[src/rtl/pkg_temp.sv]
// Shared types and default debounce depths for the temperature alarm path.
package pkg_temp;

    typedef enum logic [1:0] {
        NORMAL       = 2'd0,
        SOSPECHA     = 2'd1,
        ALARMA       = 2'd2,
        RECUPERACION = 2'd3
    } estado_alarma_t;

    localparam int N_ACTIVAR_DEF    = 3;
    localparam int N_DESACTIVAR_DEF = 4;

endpackage

[src/rtl/divisor_parpadeo.sv]
// Blink divider: counts 0..DIV-1 while enabled and toggles a phase bit on wrap.
// fase_sig is the phase value the register takes at the next edge, so a
// downstream flop can register a function of it without an extra cycle of lag.
module divisor_parpadeo #(
    parameter int DIV = 25_000_000
) (
    input  logic clk,
    input  logic rst_n,
    input  logic enable,
    input  logic clear,
    output logic fase_sig
);

    localparam int W = (DIV > 1) ? $clog2(DIV) : 1;

    logic [W-1:0] cnt;
    logic [W-1:0] cnt_prox;
    logic         fase;

    // Next count and phase; clear has priority so every run starts in phase 0.
    always_comb begin
        cnt_prox = cnt;
        fase_sig = fase;
        if (clear) begin
            cnt_prox = '0;
            fase_sig = 1'b0;
        end else if (enable) begin
            if (cnt == W'(DIV - 1)) begin
                cnt_prox = '0;
                fase_sig = ~fase;
            end else begin
                cnt_prox = cnt + 1'b1;
            end
        end
    end

    // Counter and phase registers.
    always_ff @(posedge clk or negedge rst_n) begin
        if (!rst_n) begin
            cnt  <= '0;
            fase <= 1'b0;
        end else begin
            cnt  <= cnt_prox;
            fase <= fase_sig;
        end
    end

endmodule

[src/rtl/controlador_alarma.sv]
// Debounced temperature alarm with acknowledge latch, blink indicator and
// saturating event counter.
//
//  state        | meaning
//  NORMAL       | in range, no alarm
//  SOSPECHA     | counting consecutive out-of-range samples
//  ALARMA       | alarm raised
//  RECUPERACION | alarm still raised, counting consecutive in-range samples
module controlador_alarma
    import pkg_temp::*;
#(
    parameter int N_ACTIVAR    = N_ACTIVAR_DEF,
    parameter int N_DESACTIVAR = N_DESACTIVAR_DEF,
    parameter int DIV_PARPADEO = 25_000_000,
    parameter int W_EVENTOS    = 8
) (
    input  logic                 clk,
    input  logic                 rst_n,
    input  logic                 muestra_valida,
    input  logic                 fuera_rango,
    input  logic                 reconocer,
    output logic                 alarma,
    output logic                 no_reconocida,
    output logic                 indicador,
    output logic [W_EVENTOS-1:0] cnt_eventos
);

    localparam int W_ACT = $clog2(N_ACTIVAR + 1);
    localparam int W_DES = $clog2(N_DESACTIVAR + 1);

    estado_alarma_t       estado, estado_prox;
    logic [W_ACT-1:0]     cnt_act, cnt_act_prox;
    logic [W_DES-1:0]     cnt_des, cnt_des_prox;
    logic                 ack, ack_prox;
    logic                 alarma_prox;
    logic                 no_reconocida_prox;
    logic                 indicador_prox;
    logic [W_EVENTOS-1:0] cnt_eventos_prox;
    logic                 corre;
    logic                 fase_sig;

    assign corre = alarma & ~ack;

    divisor_parpadeo #(
        .DIV (DIV_PARPADEO)
    ) u_divisor (
        .clk      (clk),
        .rst_n    (rst_n),
        .enable   (corre),
        .clear    (~corre),
        .fase_sig (fase_sig)
    );

    // Next state, debounce counters, ack latch, event counter and output values.
    always_comb begin
        estado_prox  = estado;
        cnt_act_prox = cnt_act;
        cnt_des_prox = cnt_des;

        if (muestra_valida) begin
            case (estado)
                NORMAL: begin
                    if (fuera_rango) begin
                        if (N_ACTIVAR == 1) begin
                            estado_prox  = ALARMA;
                            cnt_act_prox = '0;
                        end else begin
                            estado_prox  = SOSPECHA;
                            cnt_act_prox = W_ACT'(1);
                        end
                    end
                end
                SOSPECHA: begin
                    if (fuera_rango) begin
                        if (cnt_act == W_ACT'(N_ACTIVAR - 1)) begin
                            estado_prox  = ALARMA;
                            cnt_act_prox = '0;
                        end else begin
                            cnt_act_prox = cnt_act + 1'b1;
                        end
                    end else begin
                        estado_prox  = NORMAL;
                        cnt_act_prox = '0;
                    end
                end
                ALARMA: begin
                    if (!fuera_rango) begin
                        if (N_DESACTIVAR == 1) begin
                            estado_prox  = NORMAL;
                            cnt_des_prox = '0;
                        end else begin
                            estado_prox  = RECUPERACION;
                            cnt_des_prox = W_DES'(1);
                        end
                    end
                end
                RECUPERACION: begin
                    if (!fuera_rango) begin
                        if (cnt_des == W_DES'(N_DESACTIVAR - 1)) begin
                            estado_prox  = NORMAL;
                            cnt_des_prox = '0;
                        end else begin
                            cnt_des_prox = cnt_des + 1'b1;
                        end
                    end else begin
                        // Relapse during recovery: same episode, not a new event.
                        estado_prox  = ALARMA;
                        cnt_des_prox = '0;
                    end
                end
                default: begin
                    estado_prox  = NORMAL;
                    cnt_act_prox = '0;
                    cnt_des_prox = '0;
                end
            endcase
        end

        alarma_prox = (estado_prox == ALARMA) || (estado_prox == RECUPERACION);

        // Acknowledge only counts against the registered alarm; leaving to NORMAL wins.
        ack_prox = ack;
        if ((estado_prox == NORMAL) && (estado != NORMAL)) begin
            ack_prox = 1'b0;
        end else if (reconocer && alarma) begin
            ack_prox = 1'b1;
        end

        cnt_eventos_prox = cnt_eventos;
        if ((estado_prox == ALARMA) && ((estado == NORMAL) || (estado == SOSPECHA))
            && (cnt_eventos != '1)) begin
            cnt_eventos_prox = cnt_eventos + 1'b1;
        end

        no_reconocida_prox = alarma_prox & ~ack_prox;
        indicador_prox     = alarma_prox & (ack_prox | ~fase_sig);
    end

    // State register and output flops.
    always_ff @(posedge clk or negedge rst_n) begin
        if (!rst_n) begin
            estado        <= NORMAL;
            cnt_act       <= '0;
            cnt_des       <= '0;
            ack           <= 1'b0;
            alarma        <= 1'b0;
            no_reconocida <= 1'b0;
            indicador     <= 1'b0;
            cnt_eventos   <= '0;
        end else begin
            estado        <= estado_prox;
            cnt_act       <= cnt_act_prox;
            cnt_des       <= cnt_des_prox;
            ack           <= ack_prox;
            alarma        <= alarma_prox;
            no_reconocida <= no_reconocida_prox;
            indicador     <= indicador_prox;
            cnt_eventos   <= cnt_eventos_prox;
        end
    end

endmodule

[config.mk]
export PLATFORM = asap7
export DESIGN_NAME = controlador_alarma
export DESIGN_NICKNAME = d
export VERILOG_FILES = /design/src/rtl/pkg_temp.sv /design/src/rtl/divisor_parpadeo.sv /design/src/rtl/controlador_alarma.sv
export SDC_FILE = /design/constraint.sdc
export NUM_CORES = 1
export LEC_CHECK = 0
export BUFFER_PORTS_ARGS = -buffer_cell BUFx2_ASAP7_75t_R
export CORE_UTILIZATION = 65
export CORNER = TC
export DETAILED_ROUTE_END_ITERATION = 10
export GPL_ROUTABILITY_DRIVEN = 0
export GPL_TIMING_DRIVEN = 0
export PLACE_DENSITY = 0.9
export SETUP_SLACK_MARGIN = 50.0
export SYNTH_ARGS = -nofsm -noshare
export SYNTH_HDL_FRONTEND = slang
export SYNTH_SLANG_ARGS = --single-unit
[constraint.sdc]
# times in ps, capacitances in fF
create_clock -name clk -period 620 [get_ports clk]
set_input_delay 124 -clock clk [delete_from_list [all_inputs] [get_ports clk]]
set_output_delay 124 -clock clk [all_outputs]
set_load 0.5 [all_outputs]
# Yosys cells after proc, flatten, opt, wreduce, memory -nomap -nowiden
# Index checks and enable logic that the tools add are counted.
# totals
latch_bits,0
input_bits,5
mem_bits_ro,0
mem_count,0
mem_bits_rw,0
word_cells,68
register_bits,45
# op_classes
order_cmp,0
n_addsub,4
multipliers,0
div_mod_pow,0
reduce_logical,13
mux,22
n_shift,0
n_eq_ne,11
bitwise,8
# op_table
op,n
25-bit two-way mux,2
"25-bit by 1-bit adder with 25-bit output, second input constant",1
"25-bit equality test, second input constant",1
2-bit two-way mux,10
"2-bit equality test, second input constant",5
3-bit two-way mux,3
"8-bit by 1-bit adder with 8-bit output, second input constant",1
"8-bit != test, second input constant",1
2-bit one-hot mux with 4 select lines,1
3-bit one-hot mux with 2 select lines,1
3-bit AND reduction,2
2-bit nonzero test,3
1-bit logical AND,4
2-bit logical NOT,2
1-bit two-way mux,4
"2-bit != test, second input constant",2
1-bit inverter,4
2-bit one-hot mux with 2 select lines,1
"3-bit by 1-bit adder with 3-bit output, second input constant",1
1-bit AND,3
"3-bit by 2-bit equality test with 1-bit output, second input constant",1
"2-bit by 1-bit adder with 2-bit output, second input constant",1
"2-bit by 1-bit equality test with 1-bit output, second input constant",1
1-bit logical OR,2
1-bit OR,1

# Depth between registers and ports, before layout
# Gate-level depths: netlist of the first run.
# depth
ltp_word,10
ltp_mapped,7

# Modules after synthesis
# From an unflattened synthesis of the first run, not the netlist that was laid out.
# unflattened
cells_unflattened,249
hier_area_um2,36.188
# modules_own_cells
mod,area_per_inst_um2,instances,cells_each
divisor_parpadeo,21.462,1,142
controlador_alarma,14.726,1,107

# Worst setup path after synthesis of the first run
# No wires, ideal clock.
# synth_path
kind,reg2reg
start,register u_divisor.cnt[0]
end,register u_divisor.cnt[18]
path_stages_with_launch,8
slack_ps,294.8
required_time_ps,601.5
period_less_slack_ps,325.2
n_path_buf,2
arrival_ps,306.7
path_cell_list,DFFASRHQNx1 -> OR5x1 -> BUFx3 -> OR3x1 -> BUFx3 -> OR4x1 -> XOR2x2 -> AND2x4
# synth_via
elab_chain_len,3
word_cells_on_any_way,4
cone_classes,add/sub: 1; eq/ne: 1; mux: 2
# synth_rtl
element,line,source
"start, declared",divisor_parpadeo.sv:16,logic [W-1:0] cnt;
"start signal, assigned",divisor_parpadeo.sv:43,cnt <= cnt_prox;
25-bit by 1-bit adder with 25-bit output or 25-bit equality test (tied branches),"divisor_parpadeo.sv:32, divisor_parpadeo.sv:28",
25-bit two-way mux (*),divisor_parpadeo.sv:28,if (cnt == W'(DIV - 1)) begin
25-bit two-way mux (*),divisor_parpadeo.sv:24,if (clear) begin
via u_divisor.cnt_prox[18],divisor_parpadeo.sv:17,logic [W-1:0] cnt_prox;
# Mark *: on every way through the listed nets, which the timed path passes. The rest lies on a longest branch.
# A chain may end at the register's enable or synchronous reset.

# Worst setup path after layout of the first run
# Same ends and word-level chain as after synthesis.

==> run summary, run 1 <==
status: complete, no violations
Syn Area/Cell: 0.1530 um2
vias per cell: 6.629
PwrDens: 4995 nW/um2
Vias: 2181
first-pass GRT wire length: 846 um
required time of the critical path: 662 ps
Worst Tran Pin Value: 183.8 ps
largest net degree at the start of global routing: 45
synthesis-stage register bit count: 44
Critical Path End: u_divisor.cnt[18]
Reg2Reg Setup Slack: 277 ps
Slew Viols, Final: 0
final hold viol count: 0
Pleak: 25.18 nW
share of post-route cells with drive strength above 1: 24.73%
adder-cell share of the synthesized area: 0%
Tmin final: 343.3 ps
dpl cell area: 37.02 um2
initial DRC count: 64
r2r endpoint: u_divisor.cnt[18]
DP HPWL: 364 um
Cell Count, Final, Fillers Out: 329
Synth cell types: 29
CTS tree: built
Final Routed Wirelength: 494 um
Critical Path, Cell by Cell: OR5x1 -> BUFx3 -> OR3x1 -> BUFx3 -> OR4x1 -> XOR2x2 -> AND2x4
CP Max Fanout: 10
wire length on M3: 261 um
total power: 0.1885 mW
clk sinks: 44
Critical Path Slowest Stage Cell: DFFASRHQNx1
Detailed Routing Iterations Pass 1: 2
XOR/XNOR Fraction of Synth Area: 5.906%
Layout Utilization: 79.63%
simple-gate share of the synthesized area: 27.74%
VDD IR max: 1.571 mV
slew margin rel.: 42.57%
slowest stage delay, CP: 83 ps
FMAX: 2.913 GHz
Std-Cell Rows: 25
Overflow after GRT: 0
DRT antenna net count: 0
CP Launch Point: u_divisor.cnt[0]
dpl ws: 272.9 ps
PostCTS Resize Cnt: 0
vias in the first global route: 1992
Synth-to-Final Area Change: 15.80%
Finish-stage setup viols: 0
PortBufs: 15
IO Pins: 16
clk slew on worst S/H paths: 43 ps
Compound-Gate Fraction of Synth Area: 10.25%
Clock Latency Late Sink: 57 ps
Core ar.: 47.39 um2
Final Cell Area: 37.73 um2
RSZ-0062 raised after global routing: false
Syn Inst Count: 213
worst min path class: flip-flop to flip-flop
Worst Setup Start Kind: flip-flop
WL/cell: 1.502 um
main combinational cell family by area after synthesis: simple AND/OR/NAND/NOR gates
overall routing resource usage: 8.153%
Reg-to-Reg Start: u_divisor.cnt[0]
Hold WS: 54.18 ps
worst reg2reg path depth: 7
placed insts: 321
mapped cell area: 32.59 um2
register area share after synthesis: 51.19%
# Post-CTS Setup Buffers: 0
crit end category: flip-flop
Longest Clk Path Bufs: 2
Die Area: 82.45 um2
Num CTS Buffers: 5
Async SR Flop Fraction: 100.0%
Die Width: 9.080 um
Max-Cap Viols: 0
final worst setup slack: 276.8 ps
Final Skew: 6.619 ps
most frequent cells in the layout: DFFASRHQNx1, TIEHIx1, INVx1, BUFx2, AND3x1
M4 WL: 38 um
H-tree depth: 2
drt drc: 0
synth warn: 1
M2 wire length: 182 um
WS Path Type: flip-flop to flip-flop
Starting Density: 68.77%
setup TNS: 0 ps
hold buffers post-CTS: 0
main flop type after synthesis: DFFASRHQNx1
Ant. Diodes: 0
Tcrit/Tclk final: 55.36%
# nets final: 283
CP most frequent cell: BUFx3
root buf cell: BUFx2
Die H: 9.080 um
critical path arrival: 386 ps
## layout make-up
cell class | instances | area (um2)
Buffer | 6 | 0.4666
Sequential cell | 44 | 16.68
Multi-Input combinational cell | 137 | 14.30
Clock inverter | 1 | 0.07290
Tie cell | 44 | 1.925
Tap cell | 50 | 1.458
Inverter | 25 | 1.094
Clock buffer | 7 | 0.6415
Fill cell | 217 | 9.652
Timing Repair Buffer | 15 | 1.094
## power by group
part	internal, mW	switching (mW)
Combinational	0.0287	0.0330
Sequential	0.0714	0.0109
Clock	0.0172	0.0272
Total	0.117	0.0711
## cell usage after synthesis (all sizes together), types with 2 or more instances
cell type	n	area, um2
XOR2	7	1.123
OA21	3	0.3062
NAND2	13	1.137
NOR2	7	0.6124
OR3	18	1.575
OAI21	10	1.166
INV	25	1.094
OR2	6	0.5249
OR4	10	1.021
OR5	3	0.3499
AO21	6	0.5249
BUF	6	0.4666
AND2	12	1.108
AND4	5	0.5103
DFFASRHQN	44	16.68
OA211	3	0.3499
AND3	20	1.764
AOI21	2	0.2333
XNOR2	5	0.8019
OA31	2	0.4374
## critical path: cells and delay by family, from the launching register on
family,cells,cell delay [ps]
buffers and inverters,2,53
flip-flops,1,83
XOR/XNOR,1,40
AND/OR/NAND/NOR,4,153
## worst min-delay path by stage
stage / startpoint / endpoint / slack [ps] / depth (start not counted)
after floorplan: cnt_des[2] / cnt_des[2] / 53 / 1
after global placement: cnt_des[2] / cnt_des[2] / 56 / 1
after detailed placement: cnt_des[2] / cnt_des[2] / 56 / 1
after CTS: cnt_des[2] / cnt_des[2] / 54 / 1
after global routing: cnt_des[2] / cnt_des[2] / 56 / 1
final: cnt_des[2] / cnt_des[2] / 54 / 1
## cell families (layout without fill, tap and decap cells)
family	Yosys count	in the layout
and+or+nand+nor	97	97
DFF	44	44
buffers and inverters	31	54
AOI/OAI and AO/OA	28	28
xor gates and xnor gates	12	12
other	1	44
## metal layers
metal / up-vias / part of all wire (%) / global-route usage (%)
M7: - / 0 / 0
M6: 0 / 0 / 0
M5: 0 / 2.4 / 2.165
M4: 15 / 7.7 / 2.482
M3: 112 / 53 / 16.84
M2: 1243 / 37 / 18.30
M1: 811 / - / -
## registers in the layout, indices dropped and copies added (netlist names)
register        count
cnt_eventos         8
cnt_act             2
no_reconocida       1
cnt_des             3
indicador           1
alarma              1
u_divisor.cnt      25
estado              1
u_divisor.fase      1
ack                 1
Note: power is estimated with default switching activity, not from simulation.
==> run 2, diff against run 1 <==
--- a/config.mk
+++ b/config.mk
@@ -5,13 +5,14 @@
 export SDC_FILE = /design/constraint.sdc
 export NUM_CORES = 1
 export LEC_CHECK = 0
+export ABC_AREA = 1
 export BUFFER_PORTS_ARGS = -buffer_cell BUFx2_ASAP7_75t_R
-export CORE_UTILIZATION = 65
+export CORE_UTILIZATION = 61
 export CORNER = TC
 export DETAILED_ROUTE_END_ITERATION = 10
 export GPL_ROUTABILITY_DRIVEN = 0
 export GPL_TIMING_DRIVEN = 0
-export PLACE_DENSITY = 0.9
+export PLACE_DENSITY = 0.85
 export SETUP_SLACK_MARGIN = 50.0
 export SYNTH_ARGS = -nofsm -noshare
 export SYNTH_HDL_FRONTEND = slang
==> constraint.sdc (replaced) <==
# times in ps, capacitances in fF
create_clock -name clk -period 330 [get_ports clk]
set_input_delay 66 -clock clk [delete_from_list [all_inputs] [get_ports clk]]
set_output_delay 66 -clock clk [all_outputs]
set_load 0.5 [all_outputs]
==> run 2 against run 1 <==
Net effect:
- synthesized cell count rose by 43%
- wire length rose by 25%
- register-to-register slack got worse by 220 ps
- core utilization fell by 8.0 points
- critical path depth fell by 1
- clock skew fell by 0.93 ps
- worst hold slack got worse by 18 ps
- largest power group unchanged
- highest routed layer unchanged
==> run summary, run 2 <==
status: complete, no violations (unchanged)
Async SR Flop Fraction: 100.0% (unchanged)
clk sinks: 44 (unchanged)
count leader, synth: INVx1 (was DFFASRHQNx1)
worst min path class: primary input to async pin (was flip-flop to flip-flop)
overall routing resource usage: 7.912% (was 8.153%)
CP Max Fanout: 9 (was 10)
FMAX: 3.660 GHz (was 2.913 GHz)
Slew Viols, Final: 0 (unchanged)
Max-Cap Viols: 0 (unchanged)
slew margin rel.: 38.29% (was 42.57%)
wire length on M3: 332 um (was 261 um)
Worst Setup Start Kind: flip-flop (unchanged)
CTS tree: built (unchanged)
Pleak: 33.01 nW (was 25.18 nW)
PwrDens: 7544 nW/um2 (was 4995 nW/um2)
root buf cell: BUFx2 (unchanged)
CP delay by family, top: simple AND/OR/NAND/NOR gates (unchanged)
Final Skew: 5.689 ps (was 6.619 ps)
Die Width: 10.22 um (was 9.080 um)
Num CTS Buffers: 5 (unchanged)
H-tree depth: 2 (unchanged)
Die H: 10.22 um (was 9.080 um)
RSZ-0062 raised after global routing: false (unchanged)
drt drc: 0 (unchanged)
share of post-route cells with drive strength above 1: 23.28% (was 24.73%)
Critical Path Slowest Stage Cell: DFFASRHQNx1 (unchanged)
most frequent cells in the layout: INVx1, DFFASRHQNx1, TIEHIx1 (was DFFASRHQNx1, TIEHIx1, INVx1, BUFx2, AND3x1)
DRT antenna net count: 0 (unchanged)
Finish-stage setup viols: 0 (unchanged)
WL/cell: 1.406 um (was 1.502 um)
slowest stage delay, CP: 81 ps (was 83 ps)
IO Pins: 16 (unchanged)
mapped cell area: 41.22 um2 (was 32.59 um2)
Reg2Reg Setup Slack: 57 ps (was 277 ps)
Overflow after GRT: 0 (unchanged)
Synth-to-Final Area Change: 14.86% (was 15.80%)
main flop type after synthesis: DFFASRHQNx1 (unchanged)
Longest Clk Path Bufs: 2 (unchanged)
PortBufs: 14 (was 15)
Detailed Routing Iterations Pass 1: 3 (was 2)
placed insts: 422 (was 321)
VDD IR max: 2.576 mV (was 1.571 mV)
initial DRC count: 31 (was 64)
critical path arrival: 316 ps (was 386 ps)
# nets final: 382 (was 283)
DP HPWL: 477 um (was 364 um)
crit end category: flip-flop (unchanged)
Syn Area/Cell: 0.1351 um2 (was 0.1530 um2)
vias in the first global route: 2488 (was 1992)
Cell Count, Final, Fillers Out: 438 (was 329)
Tmin final: 273.2 ps (was 343.3 ps)
critical path buffer and inverter count: 2 (unchanged)
Tcrit/Tclk final: 82.80% (was 55.36%)
synthesis-stage register bit count: 44 (unchanged)
WS Path Type: flip-flop to flip-flop (unchanged)
Core ar.: 66.05 um2 (was 47.39 um2)
top cells by count, synth: INVx1, DFFASRHQNx1, NAND2x1, NOR2x1, OAI21x1 (was DFFASRHQNx1, INVx1, AND3x1, OR3x1, NAND2x1)
Yosys top cell area share: 40.47% (was 51.19%)
first-pass GRT wire length: 1055 um (was 846 um)
Die Area: 104.4 um2 (was 82.45 um2)
final hold viol count: 0 (unchanged)
M4 WL: 42 um (was 38 um)
M2 wire length: 224 um (was 182 um)
Yosys top cell by area: DFFASRHQNx1 (unchanged)
clk slew on worst S/H paths: 42 ps (was 43 ps)
top flop regs: u_divisor.cnt (25), cnt_eventos (8), cnt_des (3) (unchanged)
Worst Tran Pin Value: 197.5 ps (was 183.8 ps)
Vias: 2575 (was 2181)
max layer used: M5 (unchanged)
required time of the critical path: 373 ps (was 662 ps)
vias per cell: 5.879 (was 6.629)
Final Routed Wirelength: 616 um (was 494 um)
Clock Latency Late Sink: 57 ps (about the same)
Largest Register: u_divisor.cnt (unchanged)
commonest non-fill, non-tap cell in the layout: INVx1
Starting Density: 62.41% (was 68.77%)
Std-Cell Rows: 30 (was 25)
Critical Path, Cell by Cell: INVx1 -> AND3x1 -> NAND2x2 -> NOR2x2 -> INVx2 -> OAI21x1 (was OR5x1 -> BUFx3 -> OR3x1 -> BUFx3 -> OR4x1 -> XOR2x2 -> AND2x4)
largest net degree at the start of global routing: 45 (unchanged)
setup TNS: 0 ps (unchanged)
Ant. Diodes: 0 (unchanged)
Syn Inst Count: 305 (was 213)
total power: 0.3571 mW (was 0.1885 mW)
synth warn: 1 (unchanged)
register area share after synthesis: 40.47% (was 51.19%)
Largest register FFs: 25 (unchanged)
Area contributors post-synth: DFFASRHQNx1, NAND2x1, NOR2x1 (was DFFASRHQNx1, AND3x1, OR3x1)
fillers: 343 (was 217)
Synth cell types: 30 (was 29)
run 2: changes by cell type after synthesis, sizes merged, moves of 14 or more:
cell / change
INV: +26
NAND2: +33
NOR2: +44
OR3: -14
run 2: final cells by class:
class	count	area, um2	share of cell area [%]
Multi-Input combinational cell	204	21.67	45.77
Inverter	51	2.304	4.866
Clock buffer	6	0.5395	1.140
Clock inverter	2	0.1750	0.3696
Sequential cell	44	16.68	35.23
Tap cell	60	1.750	3.696
Tie cell	44	1.925	4.065
Timing Repair Buffer	22	1.720	3.634
Buffer	5	0.5832	1.232
run 2: timing repair:
action / CTS / global route
pin swaps: 0 / 1
setup endpoints to repair: 2 / 12
hold buffers: 0 / 0
setup buffers: 3 / 5
gates resized for setup: 0 / 1
run 2: final timing paths:
check / startpoint / to / cells after the start
worst max-delay path: estado[0] / cnt_eventos[1] / 6
worst min-delay path: rst_n / u_divisor.cnt[24] / 1
worst max register to register: estado[0] / cnt_eventos[1] / 6
worst min register to register: ack / u_divisor.cnt[0] / 1
max in group asynchronous: rst_n / u_divisor.fase / 1
min in group clk: reconocer / no_reconocida / 3
run 2: cell families after synthesis:
| kind of cell | count (synthesis) | share of synthesized area (%) |
|---|---|---|
| buffers and inverters | 56 | 7.004 |
| other | 1 | 0.1061 |
| AO/OA/AOI/OAI | 46 | 12.31 |
| XOR/XNOR | 14 | 5.518 |
| flip-flops | 44 | 40.47 |
| AND/OR/NAND/NOR | 144 | 34.59 |
run 2: metal layers:
metal | GRT usage, % | up-vias
M1 | - | 1044
M2 | 17.91 | 1427
M3 | 16.36 | 87
M4 | 2.003 | 17
M5 | 2.335 | 0
M6 | 0 | 0
M7 | 0 | -
run 2: report_power, final:
| part | leakage (nW) | switching, mW | internal [mW] |
|---|---|---|---|
| logic | 25.7 | 0.0745 | 0.0546 |
| clock network | 0.784 | 0.0539 | 0.0286 |
| registers | 6.49 | 0.0183 | 0.127 |
| total | 33.0 | 0.147 | 0.210 |
run 2: metrics by stage:
stage	worst slack (ps)	hold WS, ps	area [um2]	utilization [%]
after floorplan	75.05	44.84	43.10	-
after global placement	56.47	62.33	45.87	69.45
after detailed placement	49.65	63.35	45.87	69.45
after CTS	50.81	36.12	46.85	70.93
after global routing	48.28	34.46	47.34	71.68
final	56.77	36.16	47.34	71.68
